This design was run with a modified .lib file in place of the original IHP SG13G2 PDK's. Gate delays, capacitances and power were changed (see the excerpt below), so these are not the results of the original IHP SG13G2. The PDK's .lef, .gds and wire RC files are unchanged.

<file path="src/rtl/hwpe_stream_split_scheduler.sv">
// Splits one wide input beat across NB_OUT_STREAMS narrow lanes and lets each lane take
// its slice independently; the input beat retires only after every enabled lane has it.
module hwpe_stream_split_scheduler #(
   parameter int unsigned NB_OUT_STREAMS = 2,
   parameter int unsigned DATA_WIDTH_IN  = 128,
   parameter int unsigned CNT_WIDTH      = 16
) (
   input  logic                        clk_i,
   input  logic                        rst_i,
   input  logic                        clear_i,
   input  logic [DATA_WIDTH_IN-1:0]    push_data_i,
   input  logic [DATA_WIDTH_IN/8-1:0]  push_strb_i,
   input  logic                        push_valid_i,
   output logic                        push_ready_o,
   output logic [DATA_WIDTH_IN-1:0]    pop_data_o,
   output logic [DATA_WIDTH_IN/8-1:0]  pop_strb_o,
   output logic [NB_OUT_STREAMS-1:0]   pop_valid_o,
   input  logic [NB_OUT_STREAMS-1:0]   pop_ready_i,
   input  logic [NB_OUT_STREAMS-1:0]   lane_en_i,
   output logic [CNT_WIDTH-1:0]        beat_cnt_o,
   output logic                        busy_o
);

   localparam int unsigned DATA_WIDTH_OUT = DATA_WIDTH_IN / NB_OUT_STREAMS;
   localparam int unsigned STRB_WIDTH_OUT = DATA_WIDTH_OUT / 8;

   typedef enum logic {IDLE = 1'b0, ACTIVE = 1'b1} state_t;

   state_t                    state_q, state_d;
   logic [NB_OUT_STREAMS-1:0] mask_q, mask_d;
   logic [NB_OUT_STREAMS-1:0] served_q, served_d;
   logic [CNT_WIDTH-1:0]      beat_cnt_q, beat_cnt_d;

   logic [NB_OUT_STREAMS-1:0] eff;
   logic [NB_OUT_STREAMS-1:0] hs;
   logic                      done;
   logic                      push_hs;

   // Lanes are sliced positionally, so the data path is a plain wire.
   assign pop_data_o = push_data_i;
   assign pop_strb_o = push_strb_i;

   // The lane mask is frozen once a beat goes partial, so late lane_en_i edits wait a beat.
   assign eff         = (state_q == ACTIVE) ? mask_q : lane_en_i;
   assign pop_valid_o = {NB_OUT_STREAMS{push_valid_i & ~clear_i & ~rst_i}} & eff & ~served_q;
   assign hs          = pop_valid_o & pop_ready_i;
   assign done        = &(~eff | served_q | hs);
   assign push_hs     = push_valid_i & done & ~clear_i & ~rst_i;

   assign push_ready_o = push_hs;
   assign beat_cnt_o   = beat_cnt_q;
   assign busy_o       = (state_q == ACTIVE);

   always_comb begin
      state_d    = state_q;
      mask_d     = mask_q;
      served_d   = served_q;
      beat_cnt_d = beat_cnt_q + (push_hs ? CNT_WIDTH'(1) : CNT_WIDTH'(0));
      if (clear_i) begin
         state_d    = IDLE;
         mask_d     = '0;
         served_d   = '0;
         beat_cnt_d = '0;
      end else begin
         unique case (state_q)
            IDLE: begin
               if (push_valid_i && !done) begin
                  state_d  = ACTIVE;
                  mask_d   = lane_en_i;
                  served_d = hs;
               end
            end
            ACTIVE: begin
               if (done) begin
                  state_d  = IDLE;
                  served_d = '0;
               end else begin
                  served_d = served_q | hs;
               end
            end
            default: state_d = IDLE;
         endcase
      end
   end

   always_ff @(posedge clk_i or posedge rst_i) begin
      if (rst_i) begin
         state_q    <= IDLE;
         mask_q     <= '0;
         served_q   <= '0;
         beat_cnt_q <= '0;
      end else begin
         state_q    <= state_d;
         mask_q     <= mask_d;
         served_q   <= served_d;
         beat_cnt_q <= beat_cnt_d;
      end
   end

   // A partially delivered beat must be held by the producer until every lane has it.
   a_hold_valid: assert property (@(posedge clk_i) disable iff (rst_i)
      (state_q == ACTIVE && !clear_i) |-> push_valid_i)
      else $error("push_valid_i dropped while a beat was partially delivered");

endmodule

</file>
<file path="config.mk">
export PLATFORM = ihp-sg13g2
export DESIGN_NAME = hwpe_stream_split_scheduler
export DESIGN_NICKNAME = d
export VERILOG_FILES = /design/src/rtl/hwpe_stream_split_scheduler.sv
export SDC_FILE = /design/constraint.sdc
export NUM_CORES = 1
export LEC_CHECK = 0
export BUFFER_PORTS_ARGS = -buffer_cell sg13g2_buf_2
export CAP_MARGIN = 25
export CORE_MARGIN = 17
export CORE_UTILIZATION = 32
export CTS_CLUSTER_SIZE = 8
export DETAILED_ROUTE_END_ITERATION = 7
export LIB_FILES = /design/modified/sg13g2_stdcell_typ_1p20V_25C.lib
export PLACE_DENSITY = 0.9
export SYNTH_ARGS = -nofsm -noshare
export SYNTH_HDL_FRONTEND = slang
export SYNTH_SLANG_ARGS = --single-unit
</file>
<file path="constraint.sdc">
create_clock -name clk_i -period 1.3 [get_ports clk_i]
set_input_delay 0.195 -clock clk_i [delete_from_list [all_inputs] [get_ports clk_i]]
set_output_delay 0.195 -clock clk_i [all_outputs]
set_load 0.05 [all_outputs]
</file>
<file path="ihp-sg13g2_excerpts/config.mk">
# Some lines of ihp-sg13g2/config.mk
# A value set with ?= is a default, which the design's own settings replace.
export DONT_USE_CELLS += \
sg13g2_lgcp_1 \
sg13g2_sighold \
sg13g2_slgcp_1 \
sg13g2_dfrbp_2
export IO_PLACER_V ?= Metal2
export IO_PLACER_H ?= Metal3
export MIN_ROUTING_LAYER    ?= Metal2
export MAX_ROUTING_LAYER    ?= Metal5
</file>
<file path="ihp-sg13g2_excerpts/tech.lef">
# Some lines of ihp-sg13g2/lef/sg13g2_tech.lef
LAYER Metal2
  TYPE ROUTING ;
  DIRECTION VERTICAL ;
  PITCH 0.48 ;
  WIDTH 0.20 ;
END Metal2
LAYER Metal3
  TYPE ROUTING ;
  DIRECTION HORIZONTAL ;
  PITCH 0.42 ;
  WIDTH 0.20 ;
END Metal3
LAYER Metal4
  TYPE ROUTING ;
  DIRECTION VERTICAL ;
  PITCH 0.48 ;
  WIDTH 0.20 ;
END Metal4
LAYER Metal5
  TYPE ROUTING ;
  DIRECTION HORIZONTAL ;
  PITCH 0.42 ;
  WIDTH 0.20 ;
END Metal5
# Some lines of ihp-sg13g2/lef/sg13g2_stdcell.lef
SITE CoreSite
  CLASS CORE ;
  SIZE 0.48 BY 3.78 ;
END CoreSite
</file>
<file path="ihp-sg13g2_excerpts/setRC.tcl">
# Some lines of ihp-sg13g2/setRC.tcl
# kohm/um and pF/um, for estimates until the routed wires are extracted.
set_layer_rc -layer Metal2 -resistance 2.53519E-03 -capacitance 1.69121E-04
set_layer_rc -layer Metal3 -resistance 1.54329E-03 -capacitance 1.82832E-04
set_layer_rc -layer Metal4 -resistance 6.31424E-04 -capacitance 1.66454E-04
set_layer_rc -layer Metal5 -resistance 6.84051E-04 -capacitance 8.57431E-05
set_wire_rc -signal -resistance 2.07259E-03 -capacitance 1.73072E-04
set_wire_rc -clock -resistance 2.48603E-03 -capacitance 1.44812E-04
</file>
<file path="ihp-sg13g2_excerpts/modified/cells.lib">
/* modified .lib: these are not the original PDK's values */
/* Excerpt of the modified library that the flow read. Cells: for some kinds of gate, the type with
   the most instances after synthesis (run 1). It also covers part of the worst setup path after
   synthesis (run 1). Delay tables are given for some arcs of that path, cut to the rows and columns
   near its slews and loads. The other tables are samples, cut to their first index points. Other
   cells, attributes and tables are omitted. */
/* /design/modified/sg13g2_stdcell_typ_1p20V_25C.lib (modified) */
library (sg13g2_stdcell_typ_1p20V_25C) {
  delay_model : table_lookup;
  capacitive_load_unit (1,pf);
  leakage_power_unit : "1pW";
  time_unit : "1ns";
  voltage_unit : "1V";
  input_threshold_pct_fall : 50;
  input_threshold_pct_rise : 50;
  nom_voltage : 1.2;
  output_threshold_pct_fall : 50;
  output_threshold_pct_rise : 50;
  slew_lower_threshold_pct_fall : 20;
  slew_lower_threshold_pct_rise : 20;
  slew_upper_threshold_pct_fall : 80;
  slew_upper_threshold_pct_rise : 80;
  power_lut_template (POWER_7x7ds1) {
    variable_1 : input_transition_time;
    variable_2 : total_output_net_capacitance;
  }
  lu_table_template (TIMING_DELAY_7x7ds1) {
    variable_1 : input_net_transition;
    variable_2 : total_output_net_capacitance;
  }
  power_lut_template (passive_POWER_7x1ds1) {
    variable_1 : input_transition_time;
  }
  cell (sg13g2_a21oi_2) {
    area : 14.5152;
    cell_leakage_power : 233.525;
    pin (Y) {
      direction : "output";
      function : "!((A1*A2)+B1)";
      timing () {
        related_pin : "A1";
        timing_sense : negative_unate;
        timing_type : combinational;
        cell_rise (TIMING_DELAY_7x7ds1) {
          index_1 ("0.0186, 0.0966");
          index_2 ("0.001, 0.0468");
          values ( \
            "0.0431161, 0.180305", \
            "0.0679709, 0.213002" \
          );
        }
      }
    }
    pin (A1) {
      direction : "input";
      capacitance : 0.00447604;
    }
    pin (A2) {
      direction : "input";
      capacitance : 0.00468182;
    }
    pin (B1) {
      direction : "input";
      capacitance : 0.00434288;
    }
  }
  cell (sg13g2_and2_1) {
    area : 9.072;
    cell_leakage_power : 119.721;
    pin (X) {
      direction : "output";
      function : "(A*B)";
      timing () {
        related_pin : "A";
        timing_sense : positive_unate;
        timing_type : combinational;
        cell_rise (TIMING_DELAY_7x7ds1) {
          index_1 ("0.0186, 0.0966");
          index_2 ("0.039, 0.0648");
          values ( \
            "0.101907, 0.142736", \
            "0.120767, 0.161685" \
          );
        }
      }
    }
    pin (A) {
      direction : "input";
      capacitance : 0.00221203;
    }
    pin (B) {
      direction : "input";
      capacitance : 0.00220642;
    }
  }
  cell (sg13g2_and3_1) {
    area : 12.7008;
    pin (X) {
      direction : "output";
      function : "(A*B*C)";
      timing () {
        related_pin : "C";
        timing_sense : positive_unate;
        timing_type : combinational;
        cell_rise (TIMING_DELAY_7x7ds1) {
          index_1 ("0.3294, 0.6408, 1.263");
          index_2 ("0.001, 0.0234");
          values ( \
            "0.105154, 0.151014", \
            "0.131204, 0.180644", \
            "0.164646, 0.2223" \
          );
        }
      }
    }
    pin (A) {
      direction : "input";
      capacitance : 0.00220608;
    }
    pin (B) {
      direction : "input";
      capacitance : 0.00218754;
    }
    pin (C) {
      direction : "input";
      capacitance : 0.00219456;
    }
  }
  cell (sg13g2_buf_1) {
    area : 7.2576;
    cell_leakage_power : 164.372;
    pin (X) {
      direction : "output";
      function : "A";
      timing () {
        related_pin : "A";
        timing_sense : positive_unate;
        timing_type : combinational;
        cell_rise (TIMING_DELAY_7x7ds1) {
          index_1 ("0.0186, 0.0966, 0.174");
          index_2 ("0.001, 0.0234");
          values ( \
            "0.0337966, 0.0784142", \
            "0.0564225, 0.101475", \
            "0.0705758, 0.11613" \
          );
        }
      }
      internal_power () {
        related_pin : "A";
        rise_power (POWER_7x7ds1) {
          index_1 ("0.0186, 0.0966");
          index_2 ("0.001, 0.0234, 0.039");
          values ( \
            "0.00445725, 0.00477705, 0.00476883", \
            "0.00424558, 0.00450771, 0.00456761" \
          );
        }
      }
    }
    pin (A) {
      direction : "input";
      capacitance : 0.00181071;
    }
  }
  cell (sg13g2_dfrbpq_1) {
    area : 48.9888;
    cell_leakage_power : 576.883;
    pin (Q) {
      direction : "output";
      function : "IQ";
      timing () {
        related_pin : "CLK";
        timing_sense : non_unate;
        timing_type : rising_edge;
        cell_rise (TIMING_DELAY_7x7ds1) {
          index_1 ("0.0186, 0.0966");
          index_2 ("0.001, 0.0234, 0.039");
          values ( \
            "0.109418, 0.155089, 0.18541", \
            "0.135718, 0.181791, 0.212194" \
          );
        }
      }
    }
    pin (CLK) {
      direction : "input";
      capacitance : 0.0025758;
      internal_power () {
        rise_power (passive_POWER_7x1ds1) {
          index_1 ("0.0186, 0.0966, 0.174");
          values ( \
            "0.0121515, 0.0117266, 0.0117556" \
          );
        }
      }
    }
    pin (D) {
      direction : "input";
      capacitance : 0.00132025;
    }
    pin (RESET_B) {
      direction : "input";
      capacitance : 0.00473059;
    }
    ff (IQ,IQN) {
      clear : "RESET_B'";
      clocked_on : "CLK";
      next_state : "D";
    }
  }
  cell (sg13g2_inv_1) {
    area : 5.4432;
    cell_leakage_power : 51.0326;
    pin (Y) {
      direction : "output";
      function : "!(A)";
      timing () {
        related_pin : "A";
        timing_sense : negative_unate;
        timing_type : combinational;
        cell_rise (TIMING_DELAY_7x7ds1) {
          index_1 ("0.0186, 0.0966");
          index_2 ("0.0648, 0.108");
          values ( \
            "0.217471, 0.347606", \
            "0.265907, 0.396158" \
          );
        }
      }
    }
    pin (A) {
      direction : "input";
      capacitance : 0.00252336;
    }
  }
  cell (sg13g2_mux2_1) {
    area : 18.144;
    cell_leakage_power : 179.827;
    pin (X) {
      direction : "output";
      function : "(!S*A0)+(S*A1)";
      timing () {
        related_pin : "A0";
        timing_sense : positive_unate;
        timing_type : combinational;
        cell_rise (TIMING_DELAY_7x7ds1) {
          index_1 ("0.0186, 0.0966");
          index_2 ("0.001, 0.0234, 0.039");
          values ( \
            "0.0552114, 0.104564, 0.135585", \
            "0.0800298, 0.129615, 0.160704" \
          );
        }
      }
    }
    pin (A0) {
      direction : "input";
      capacitance : 0.00191858;
    }
    pin (A1) {
      direction : "input";
      capacitance : 0.00199038;
    }
    pin (S) {
      direction : "input";
      capacitance : 0.00348471;
    }
  }
  cell (sg13g2_nand4_1) {
    area : 10.8864;
    cell_leakage_power : 129.116;
    pin (Y) {
      direction : "output";
      function : "!(A*B*C*D)";
      timing () {
        related_pin : "A";
        timing_sense : negative_unate;
        timing_type : combinational;
        cell_rise (TIMING_DELAY_7x7ds1) {
          index_1 ("0.0186, 0.0966, 0.174");
          index_2 ("0.001, 0.0234, 0.039");
          values ( \
            "0.0179879, 0.0598966, 0.0884327", \
            "0.0346667, 0.0884387, 0.117836", \
            "0.0429473, 0.111199, 0.143876" \
          );
        }
      }
      internal_power () {
        related_pin : "D";
        rise_power (POWER_7x7ds1) {
          index_1 ("0.0186, 0.0966");
          index_2 ("0.001, 0.0234");
          values ( \
            "0.00292721, 0.00288019", \
            "0.00267362, 0.00277585" \
          );
        }
      }
    }
    pin (A) {
      direction : "input";
      capacitance : 0.00229682;
    }
    pin (B) {
      direction : "input";
      capacitance : 0.00240827;
    }
    pin (C) {
      direction : "input";
      capacitance : 0.00242326;
    }
    pin (D) {
      direction : "input";
      capacitance : 0.00239947;
    }
  }
  cell (sg13g2_nor2_1) {
    area : 7.2576;
    cell_leakage_power : 109.459;
    pin (Y) {
      direction : "output";
      function : "!(A+B)";
      timing () {
        related_pin : "A";
        timing_sense : negative_unate;
        timing_type : combinational;
        cell_rise (TIMING_DELAY_7x7ds1) {
          index_1 ("0.0186, 0.0966");
          index_2 ("0.001, 0.0234");
          values ( \
            "0.0432063, 0.178105", \
            "0.0675789, 0.210161" \
          );
        }
      }
    }
    pin (A) {
      direction : "input";
      capacitance : 0.0022501;
    }
    pin (B) {
      direction : "input";
      capacitance : 0.0021601;
    }
  }
  cell (sg13g2_o21ai_1) {
    area : 9.072;
    cell_leakage_power : 138.038;
    pin (Y) {
      direction : "output";
      function : "!((A1+A2)*B1)";
      timing () {
        related_pin : "A1";
        timing_sense : negative_unate;
        timing_type : combinational;
        cell_rise (TIMING_DELAY_7x7ds1) {
          index_1 ("0.0186, 0.0966, 0.174");
          index_2 ("0.001, 0.0234");
          values ( \
            "0.0454522, 0.152066", \
            "0.0648368, 0.174102", \
            "0.0774411, 0.19296" \
          );
        }
      }
    }
    pin (A1) {
      direction : "input";
      capacitance : 0.0032704;
    }
    pin (A2) {
      direction : "input";
      capacitance : 0.00324038;
    }
    pin (B1) {
      direction : "input";
      capacitance : 0.00311334;
    }
  }
  cell (sg13g2_or3_1) {
    area : 12.7008;
    cell_leakage_power : 99.9769;
    pin (X) {
      direction : "output";
      function : "(A+B+C)";
      timing () {
        related_pin : "A";
        timing_sense : positive_unate;
        timing_type : combinational;
        cell_rise (TIMING_DELAY_7x7ds1) {
          index_1 ("0.0186, 0.0966, 0.174");
          index_2 ("0.001, 0.0234");
          values ( \
            "0.0535818, 0.109724", \
            "0.0875169, 0.143986", \
            "0.110588, 0.167964" \
          );
        }
      }
    }
    pin (A) {
      direction : "input";
      capacitance : 0.00241263;
    }
    pin (B) {
      direction : "input";
      capacitance : 0.0023507;
    }
    pin (C) {
      direction : "input";
      capacitance : 0.00223486;
    }
  }
  cell (sg13g2_xor2_1) {
    area : 14.5152;
    cell_leakage_power : 249.503;
    pin (X) {
      direction : "output";
      function : "(A^B)";
      timing () {
        related_pin : "A";
        timing_sense : non_unate;
        timing_type : combinational;
        cell_rise (TIMING_DELAY_7x7ds1) {
          index_1 ("0.0186, 0.0966");
          index_2 ("0.001, 0.0234");
          values ( \
            "0.0640116, 0.207827", \
            "0.0952002, 0.243906" \
          );
        }
      }
    }
    pin (A) {
      direction : "input";
      capacitance : 0.00453876;
    }
    pin (B) {
      direction : "input";
      capacitance : 0.00405713;
    }
  }
}
</file>
Results with the modified .lib:
# Word level (Yosys, flattened, before mapping)
# Cells that the tools add are included.
# W data, S select, Z words.
# word_totals
output_inout_bits	164
inputBits	152
wordCells	42
regBits	21
# classes
bitwise	16
reduce_logical	5
n_mux	14
n_eq_ne	2
n_addsub	1
# op_table
cell	count
$add A16 B1 Y16	1
$mux W16	1
$mux W2	7
$and A2 B2 Y2	3
$or A2 B2 Y2	3
$and A1 B1 Y1	5
$mux W1	4
$not A2 Y2	2
$pmux W2 S2	1
$reduce_and A2 Y1	2
$ne A3 B3 Y1 const B	1
$not A1 Y1	3
$ne A2 B2 Y1 const B	1
$pmux W1 S2	1
$reduce_bool A2 Y1	1
$logic_and A1 B1 Y1	1
$logic_not A1 Y1	1

# Depth between registers and ports, before layout
# Gate-level depths: netlist (run 1).
# logic_depth
ltp_word	14
mapped_depth	7

# Least setup slack after synthesis (run 1)
# Ideal clock, no wire load.
# synth_timing
kind	in2out
start	input port rst_i
end	output port pop_valid_o[0]
slack_ns	0.175
cell_stages	5
arrival_time_ns	0.930
required_time_ns	1.105
path_buffers	2
path_cell_list	inv_1 > and3_1 > buf_1 > buf_1 > and2_1
# synth_via
elab_chain_len	4
# synth_lines
element	line	text
start: declaration	9	input logic rst_i,
$not A1 Y1	45	assign pop_valid_o = {NB_OUT_STREAMS{push_valid_i & ~clear_i & ~rst_i}} & eff & ~served_q;
$and A1 B1 Y1	45	
$and A2 B2 Y2 (2 in series)	45	
end: declaration	17	output logic [NB_OUT_STREAMS-1:0] pop_valid_o,
# Every way passes these cells.

# Final worst setup path (run 1)
# layout_timing
start	register state_q, in the netlist busy_o
end	output port push_ready_o
# layout_via
elab_chain_len	9
word_cells_on_any_way	11
# layout_lines
element	line	text
start: declaration	29	state_t state_q, state_d;
start signal: assignment	93	state_q <= state_d;
$mux W2 *	44	assign eff = (state_q == ACTIVE) ? mask_q : lane_en_i;
$and A2 B2 Y2 (2 in series)	45	
$and A2 B2 Y2	46	assign hs = pop_valid_o & pop_ready_i;
$or A2 B2 Y2 *	47	assign done = &(~eff | served_q | hs);
$reduce_and A2 Y1 *	47	
$and A1 B1 Y1 * (3 in series)	48	assign push_hs = push_valid_i & done & ~clear_i & ~rst_i;
end: declaration	14	output logic push_ready_o,
# Mark *: on every way between the ends. The rest lies on a longest branch, timed or not.

# Cells and area after synthesis (run 1), for the excerpt's cell types
# synth_cell_usage
cell_type	count	total_area_um2
buf_1	148	1074.1
dfrbpq_1	21	1028.8
nor2_1	14	101.6
nand4_1	11	119.8
and2_1	10	90.7
xor2_1	8	116.1
o21ai_1	8	72.6
mux2_1	5	90.7
inv_1	4	21.8
and3_1	3	38.1
or3_1	3	38.1
a21oi_2	2	29.0
types not in the excerpt (17)	37	364.6
all cells	274	3186.0

# Worst setup path after synthesis (run 1), arc by arc
# Ideal clock, no wire load.
# synth_launch
kind	in2out
port_arrival_ns	0.1950
# synth_arcs
cell_type	pins	edge_in_out	input_slew_ns	fanout	output_load_pF	arc_delay_ns
inv_1	A to Y	fall to rise	0.0000	24	0.1068	0.3324
and3_1	C to X	rise to rise	0.4748	1	0.0018	0.1191
buf_1	A to X	rise to rise	0.0208	7	0.0159	0.0641
buf_1	A to X	rise to rise	0.0503	10	0.0233	0.0876
and2_1	A to X	rise to rise	0.0703	1	0.0500	0.1318
# synth_capture
arrival_time_ns	0.9300
required_time_ns	1.1050
slack_ns	0.1750

Results with the modified .lib:
==> impl_metrics.tcl, run 1 <==
set metrics [dict create \
    yosysTopAreaCell "buf_1" \
    critPathCaptureType "primary output" \
    yosys-top-cells-count "buf_1 (148), dfrbpq_1 (21), nor2_1 (14)" \
    htree_levels 2 \
    clk_pin_slew_ns 0.03 \
    period_minus_slack_ns 0.967 \
    placementRows 25 \
    setup-tns-final_ns 0 \
    seq_power_share_pct 74.0 \
    arrival_ns 0.77 \
    antenna_found_initial 0 \
    yosys.cell_count.top_type "buf_1" \
    power.total_uw 1330 \
    hold_buffers 0 \
    drt-pass1-iter-count 4 \
    nFillCells 651 \
    synth_area_um2 3190 \
    synth_ff_type "dfrbpq_1" \
    initial_core_util_pct 33.9 \
    ios 316 \
    status "finished clean" \
    drv_fanout 0 \
    criticalPathCategory "flip-flop to primary output" \
    via_per_inst 7.26 \
    rsz0062_at_grt "no" \
    drt-wirelength-per-cell_um 31.8 \
    clock_latency_ns 0.12 \
    die_x_um 134 \
    p_per_area_nw_per_um2 532 \
    nNetsFinal 319 \
    dieArea_um2 17900 \
    postCtsSetupBuffers 0 \
    hold_viol 0 \
    drt-initial-drc-count 88 \
    finClkSkew_ns 0.00426 \
    synth_top_area_share_pct 33.7 \
    synth_seq_cells 21 \
    grt_pass1_vias 1169 \
    detailed_place_hpwl_mm 4.23 \
    critPathMaxFanout 6 \
    maxCapViolCount 0 \
    syn_inst 274 \
    finalSetupViolCount 0 \
    intPower_uw 1130 \
    vias 1220 \
    power.net_switching_uw 198 \
    ant_nets 0 \
    netlist_top_cells_area "buf_1 (34%), dfrbpq_1 (32%), nand4_1 (3.8%)" \
    gp_congestion 0.490 \
    p_clk_share_pct 19.1 \
    routed_wl_mm 5.34 \
    period_share_pct 74.4 \
    antenna_cells 0 \
    ys_seq_area_share_pct 32.3 \
    area_growth_pct -21.7 \
    grt_use_total_pct 3.81 \
    cts_buffers 5 \
    drc 0 \
    ir_drop_uv 3590 \
    synth_cell_types 29 \
    grt_first_pass_wirelength_mm 7.48 \
    tritoncts "done" \
    post_cts_resized 0 \
    post_synth.cell_area_avg_um2 11.6 \
    coreArea_um2 9390 \
    leakage_uw 0.409 \
    overflow 0 \
    synth_warnings 1 \
    tightest_slew_ns 0.230 \
    start_kind "flip-flop" \
    switching_share_pct 14.9 \
    min_path_type "flip-flop to flip-flop" \
    syn_nets 426 \
    slew_headroom_pct 90.8 \
    portBuffers 27 \
    die_h_um 134 \
    cts_sinks 21 \
    cp.required_ns 1.11 \
    ctsLongestPathBuffers 2 \
    fmaxAchievable_ghz 1.03 \
    drive_gt1_share_pct 22.6 \
    p_comb_share_pct 6.9 \
    grt_start_max_net_pins 9 \
    drv_slew 0 \
    clockRootBuffer "buf_4" \
    taps 0 \
]
final cells by class:
type                       count  area (um^2)  area share [%]
timing repair buffer          35          303            12.1
clock buffer                   5         72.6            2.91
inverter                       5         29.0            1.16
sequential                    21         1030            41.2
multi-input combinational     99         1050            41.9
clock inverter                 3         16.3           0.655
worst paths after layout:
kind	endpoint	slack [ns]	startpoint	cells past startpoint
hold reg to reg	served_q[0]$_DFFE_PP0P_	0.22	served_q[0]$_DFFE_PP0P_	2
min in group asynchronous	served_q[0]$_DFFE_PP0P_	0.31	rst_i	2
hold / removal	served_q[0]$_DFFE_PP0P_	0.22	served_q[0]$_DFFE_PP0P_	2
setup / recovery	push_ready_o	0.33	busy_o$_DFF_PP0_	4
max in group asynchronous	beat_cnt_o[5]$_DFF_PP0_	0.56	rst_i	5
setup reg to reg	beat_cnt_o[10]$_DFF_PP0_	0.35	busy_o$_DFF_PP0_	6
state kept, by name, indices dropped and copies added, names as in the netlist:
register and flops:
served_q 2, busy_o 1, beat_cnt_o 16, mask_q 2
metal layers:
layer	global-route usage (%)	vias to the layer above	wire length [um]	part of all wire, %
Metal4	0.917	2	257	4.8
Metal3	6.47	64	2590	48
Metal1	-	545	-	-
Metal2	8.15	609	2490	47
Metal5	0	-	7	0.13
cell usage in the layout (no fill, tap or decap), drive strengths merged:
cell type,n
nor4,1
xnor2,1
inv,8
and2,10
nor2,15
o21ai,8
dfrbpq,21
or3,3
buf,40
xor2,8
nand2b,1
a22oi,2
mux2,5
nor2b,8
a21oi,4
and4,1
nand4,11
a21o,1
nor3,3
nand3b,1
nand3,10
and3,3
nand2,3
per-stage QoR:
stage / util (%) / instances / hold slack [ns] / area, um^2 / worst slack, ns
after global placement: 25.6 / 160 / 0.209 / 2410 / 0.348
after global routing: 26.6 / 168 / 0.231 / 2490 / 0.247
after CTS: 26.6 / 168 / 0.217 / 2490 / 0.314
after floorplan: - / 274 / 0.195 / 3190 / 0.175
after detailed placement: 25.6 / 160 / 0.211 / 2410 / 0.299
final: 26.6 / 168 / 0.216 / 2490 / 0.333
worst max-delay path, stage by stage (launching register included):
cell	delay, ns
dfrbpq_1	0.16
mux2_1	0.13
a22oi_1	0.16
and2_1	0.10
buf_2	0.10
power groups by stage:
stage | registers, uW | logic (uW) | clock network (uW)
floorplan | 995 | 508 | 0
global placement | 989 | 88.4 | 0
detailed placement | 989 | 91.0 | 0
CTS | 981 | 91.7 | 262
global route | 980 | 100 | 293
finish | 981 | 91.3 | 254
logic make-up after synthesis:
family | count (synthesis) | synth area share [%]
multiplexers | 5 | 2.85
XOR/XNOR | 9 | 4.10
flip-flops | 21 | 32.3
AND/OR/NAND/NOR | 70 | 21.0
AO/OA/AOI/OAI | 15 | 4.84
buffers and inverters | 154 | 34.9
(Power assumes the default switching activity.)
==> inputs of run 2 (changes only) <==
Settings changed: ABC_AREA set to 1, CORE_UTILIZATION 32 to 30, PLACE_DENSITY 0.9 to 0.89.
Clock period 1.3 ns to 1 ns, I/O delays scaled along.
Results with the modified .lib:
==> run 2 against run 1 <==
Against the previous run: total power increased by 34%; design area increased by 8.9%; the run now ends with setup timing unresolved; register-to-register slack got worse by 0.50 ns.
==> impl_metrics.tcl, run 2 <==
set metrics [dict create \
    slew_headroom_pct 93.9 \
    finalSetupViolCount 8 \
    switching_share_pct 16.0 \
    r2r_setup_slack_ns -0.15 \
    fin_area_um2 2720 \
    gp_congestion 0.506 \
    min_from "lane_en_i[0]" \
    fmaxAchievable_ghz 0.868 \
    die_h_um 132 \
    intPower_uw 1490 \
    overflow 0 \
    worst_path_most_repeated_cell "nor2b_2" \
    grt_first_pass_wirelength_mm 8.20 \
    rsz0062_at_grt "yes" \
    clk_pin_slew_ns 0.03 \
    min_path_type "primary input to flip-flop" \
    ir_drop_uv 4600 \
    path_cells "buf_2, nand2_2, and3_1, o21ai_1, and3_2, nand4_1, nor2b_2, nand4_1, nor2b_2, nand4_1, nor2b_2, buf_1, nand2_2, nor2b_2, nor2_1, nor2_2" \
    finClkSkew_ns 0.00394 \
    initial_core_util_pct 31.4 \
    cts_sinks 21 \
    seq_power_share_pct 71.9 \
    r2r-end "beat_cnt_o[14]$_DFF_PP0_" \
    antenna_cells 0 \
    synth_warnings 1 \
    htree_levels 2 \
    routed_wl_mm 5.26 \
    period_minus_slack_ns 1.15 \
    status "finished, violations left" \
    grt_pass1_vias 1370 \
    grt_use_total_pct 4.12 \
    syn_inst 265 \
    ctsLongestPathBuffers 2 \
    hold_buffers 0 \
    antenna_found_initial 0 \
    area_growth_pct -6.32 \
    die_x_um 132 \
    whs_ns 0.185 \
    synth_seq_cells 21 \
    power.net_switching_uw 283 \
    yosys.cell_count.top_type "buf_1" \
    start_kind "flip-flop" \
    critPathSlowestCell "dfrbpq_2" \
    grt_start_max_net_pins 9 \
    reg2reg_from "busy_o$_DFF_PP0_" \
    drt-initial-drc-count 67 \
    place_area_um2 2380 \
    critPathCaptureType "flip-flop" \
    layout_common_cells "buf_1 (59), buf_2 (29), o21ai_1 (22)" \
    hold_viol 0 \
    yosysTopAreaCell "buf_1" \
    period_share_pct 115 \
    netlist_top_cells_area "buf_1 (37%), dfrbpq_1 (35%), o21ai_1 (6.9%)" \
    post-place-ws_ns -0.243 \
    cp_slowest_stage_delay_ns 0.15 \
    syn_nets 417 \
    clockRootBuffer "buf_4" \
    drive_gt1_share_pct 27.8 \
    coreArea_um2 9250 \
    yosys-top-cells-count "buf_1 (146), o21ai_1 (22), dfrbpq_1 (21)" \
    dieArea_um2 17500 \
    ios 316 \
    synth_cell_types 17 \
    reg2reg_depth 16 \
    holdPathStages 4 \
    detailed_place_hpwl_mm 3.82 \
    leakage_uw 0.397 \
    synth_top_area_share_pct 36.5 \
    p_clk_share_pct 19.1 \
    criticalPathCategory "flip-flop to flip-flop" \
    post-route-util_pct 29.4 \
    post_synth.cell_area_avg_um2 10.9 \
    clock_latency_ns 0.12 \
    drt-pass1-iter-count 4 \
    critPathMaxFanout 4 \
    tritoncts "done" \
    placementRows 25 \
    taps 0 \
    layout_commonest_cell "buf_1" \
    portBuffers 27 \
    p_comb_share_pct 8.9 \
    ys_seq_area_share_pct 35.5 \
    drv_slew 0 \
    arrival_ns 1.19 \
    nNetsFinal 367 \
    drt-wirelength-per-cell_um 24.4 \
    setup_ws_ns -0.152 \
    startpoint "busy_o$_DFF_PP0_" \
    cp.required_ns 1.04 \
    p_per_area_nw_per_um2 653 \
    vias 1289 \
    maxCapViolCount 0 \
    violations "setup timing" \
    worstSetupEndpoint "beat_cnt_o[14]$_DFF_PP0_" \
    tightest_slew_ns 0.154 \
    synth_area_um2 2900 \
    synth_ff_type "dfrbpq_1" \
    via_per_inst 5.97 \
    ant_nets 0 \
    largest_reg_flops 16 \
    cts_buffers 5 \
    drv_fanout 0 \
    drc 0 \
]
==> run 2: power by group through the flow <==
stage                     registers [uW]  logic [uW]  clock network, uW
after floorplan                     1300         642                  0
after global placement              1290         117                  0
after detailed placement            1290         120                  0
after CTS                           1270         156                350
after global routing                1280         184                382
final                               1280         159                339
==> run 2: worst max-delay path, delay by kind of cell (launching register included) <==
family	cells	cell delay, ns
simple gates	13	0.79
flops	1	0.15
buf+inv	2	0.11
compound gates	1	0.03
==> run 2: cell type report <==
type	instances	area (um^2)
inverter	19	151
fill	631	6540
clock buffer	5	72.6
multi-input combinational	79	733
timing repair buffer	89	715
sequential	21	1030
clock inverter	3	16.3
==> run 2: logic make-up (layout without fill, tap and decap cells) <==
| family | Yosys count | count (layout) | synth area share, % |
|---|---|---|---|
| AOI/OAI and AO/OA | 25 | 25 | 7.94 |
| buffers and inverters | 165 | 116 | 40.5 |
| DFF | 21 | 21 | 35.5 |
| and+or+nand+nor | 54 | 54 | 16.1 |
==> run 2: metal layers <==
metal	vias to the layer above	GRT usage [%]	part of all wire, %	routed length (um)
Metal5	-	0	0.095	5
Metal2	619	9.39	51	2670
Metal1	597	-	-	-
Metal3	71	6.56	45	2350
Metal4	2	0.965	4.4	231
==> run 2: through the flow <==
| stage | instances | power [uW] | TNS [ns] |
|---|---|---|---|
| 2_1_floorplan | 265 | 1940 | -1.19 |
| 3_3_place_gp | 181 | 1400 | -0.955 |
| 3_5_place_dp | 181 | 1410 | -1.39 |
| 4_1_cts | 220 | 1780 | -0.558 |
| 5_1_grt | 216 | 1840 | -2.05 |
| 6_report | 216 | 1770 | -0.656 |
==> run 2: worst min path at each step <==
stage,end,slack [ns]
2_1_floorplan,mask_q[1]$_DFFE_PP0P_,0.20
3_3_place_gp,served_q[0]$_DFFE_PP0P_,0.22
3_5_place_dp,served_q[0]$_DFFE_PP0P_,0.22
4_1_cts,mask_q[1]$_DFFE_PP0P_,0.18
5_1_grt,mask_q[1]$_DFFE_PP0P_,0.19
6_report,mask_q[0]$_DFFE_PP0P_,0.19
==> run 2: what timing repair did <==
| item | in CTS | in global routing |
|---|---|---|
| setup buffers | 33 | 2 |
| gates resized for setup | 5 | 10 |
| setup endpoints to repair | 7 | 12 |
| pin swaps | 5 | 6 |
==> inputs of run 3 (changes only) <==
Settings changed: PLACE_DENSITY 0.89 to 0.9.
Results with the modified .lib:
==> run 3 against run 2 <==
Against the previous run: the run still ends with setup timing unresolved; non-clock buffer count down 20; final cell count down 9.3%; global-route usage down 0.36 points; largest cell class unchanged.
==> impl_metrics.tcl, run 3 (same netlist as run 2, synthesis figures left out) <==
set metrics [dict create \
    initial_core_util_pct 31.4 \
    area_growth_pct -11.5 \
    path_buf_inv 1 \
    violations "setup timing" \
    slew_headroom_pct 94.1 \
    p_per_area_nw_per_um2 676 \
    drv_fanout 0 \
    hold_viol 0 \
    ant_nets 0 \
    drive_gt1_share_pct 32.1 \
    htree_levels 2 \
    coreArea_um2 9250 \
    rsz0062_at_grt "yes" \
    routed_wl_mm 5.13 \
    drt-pass1-iter-count 5 \
    grt_first_pass_wirelength_mm 7.32 \
    die_h_um 132 \
    criticalPathCategory "flip-flop to flip-flop" \
    tritoncts "done" \
    placementRows 25 \
    tightest_slew_ns 0.149 \
    status "finished, violations left" \
    path_cells "buf_2, nand2_2, and3_1, o21ai_1, and3_2, nand4_1, nor2b_2, nand4_1, nor2b_2, nand4_1, nor2b_2, nand4_1, nand2_1, nand2_2, nor2_2" \
    switching_share_pct 15.2 \
    drc 0 \
    nFillCells 642 \
    critPathCaptureType "flip-flop" \
    p_comb_share_pct 7.4 \
    vias 1217 \
    period_share_pct 117 \
    drt-wirelength-per-cell_um 26.2 \
    start_kind "flip-flop" \
    die_x_um 132 \
    ir_drop_uv 5200 \
    worst_path_most_repeated_cell "nand4_1" \
    power.net_switching_uw 264 \
    clk_pin_slew_ns 0.03 \
    antenna_found_initial 0 \
    via_per_inst 6.21 \
    setup_ws_ns -0.169 \
    critPathSlowestCell "dfrbpq_2" \
    cp.depth 15 \
    grt_use_total_pct 3.76 \
    ctsLongestPathBuffers 2 \
    detailed_place_hpwl_mm 3.96 \
    antenna_cells 0 \
    ios 316 \
    arrival_ns 1.21 \
    drv_slew 0 \
    drt-initial-drc-count 54 \
    leakage_uw 0.402 \
    critPathMaxFanout 4 \
    crit_family "simple AND/OR/NAND/NOR gates" \
    clockRootBuffer "buf_4" \
    taps 0 \
    setup-tns-final_ns -0.735 \
    finalSetupViolCount 7 \
    whs_ns 0.182 \
    grt_pass1_vias 1174 \
    cp_slowest_stage_delay_ns 0.15 \
    clock_latency_ns 0.12 \
    period_minus_slack_ns 1.17 \
    grt_start_max_net_pins 9 \
    nNetsFinal 347 \
    intPower_uw 1470 \
    fmaxAchievable_ghz 0.855 \
    reg2reg_depth 15 \
    layout_common_cells "buf_1 (40), buf_2 (29), o21ai_1 (22)" \
    holdPathStages 4 \
    cts_sinks 21 \
    seq_power_share_pct 73.5 \
    cts_buffers 5 \
    portBuffers 27 \
    dieArea_um2 17500 \
    finClkSkew_ns 0.00302 \
    p_clk_share_pct 19.1 \
    layout_commonest_cell "buf_1" \
    maxCapViolCount 0 \
    power.total_uw 1740 \
    gp_congestion 0.491 \
    largest_reg_flops 16 \
    cp.required_ns 1.04 \
    overflow 0 \
    min_path_type "primary input to flip-flop" \
]
## run 3: cell count changes in the layout (fill, tap and decap cells not counted), sizes merged
cell / delta
buf: -20
## run 3: worst paths after layout
check	endpoint	from	slack (ns)
max reg2reg	beat_cnt_o[15]$_DFF_PP0_	busy_o$_DFF_PP0_	-0.17
min	mask_q[0]$_DFFE_PP0P_	lane_en_i[0]	0.18
max	beat_cnt_o[15]$_DFF_PP0_	busy_o$_DFF_PP0_	-0.17
max in group asynchronous	beat_cnt_o[1]$_DFF_PP0_	rst_i	0.33
min in group asynchronous	beat_cnt_o[13]$_DFF_PP0_	rst_i	0.34
min reg2reg	served_q[0]$_DFFE_PP0P_	served_q[0]$_DFFE_PP0P_	0.23
## run 3: timing repair
item / 4_1_cts / 5_1_grt
setup buffers: 19 / 6
gates cloned: 0 / 0
resized for setup: 7 / 11
pin swaps: 6 / 8
endpoints found under the setup margin: 7 / 13
hold buffers: 0 / 0
## run 3: power by group through the flow
stage               Sequential [uW]  Combinational, uW  Clock [uW]
floorplan                      1300                642           0
global placement               1290                116           0
detailed placement             1290                119           0
CTS                            1280                120         342
global route                   1280                143         380
finish                         1280                128         331
## run 3: layout make-up
cell class                      instances  area, um^2  share of cell area [%]
Sequential cell                        21        1030                    40.1
Clock buffer                            5        72.6                    2.83
Timing Repair Buffer                   69         553                    21.6
Inverter                               19         154                    6.01
Clock inverter                          3        16.3                   0.636
Multi-Input combinational cell         79         740                    28.8
## run 3: worst min-delay path, cell delays in order
cell     delay [ns]
buf_2          0.04
buf_1          0.04
nand3_1        0.02
o21ai_1        0.03
## run 3: metal layers
metal | global-route usage [%] | vias up | wire length [um]
Metal1 | - | 560 | -
Metal2 | 8.31 | 584 | 2570
Metal3 | 6.38 | 73 | 2360
Metal4 | 0.617 | 0 | 202
Metal5 | 0 | - | 0
## run 3: metrics by stage
step / setup slack [ns] / cells / util (%) / instance area, um^2
5_1_grt: -0.280 / 196 / 27.7 / 2570
3_5_place_dp: -0.270 / 182 / 25.8 / 2380
6_report: -0.169 / 196 / 27.7 / 2570
2_1_floorplan: -0.254 / 265 / - / 2940
3_3_place_gp: -0.187 / 182 / 25.8 / 2380
4_1_cts: -0.134 / 198 / 27.5 / 2550
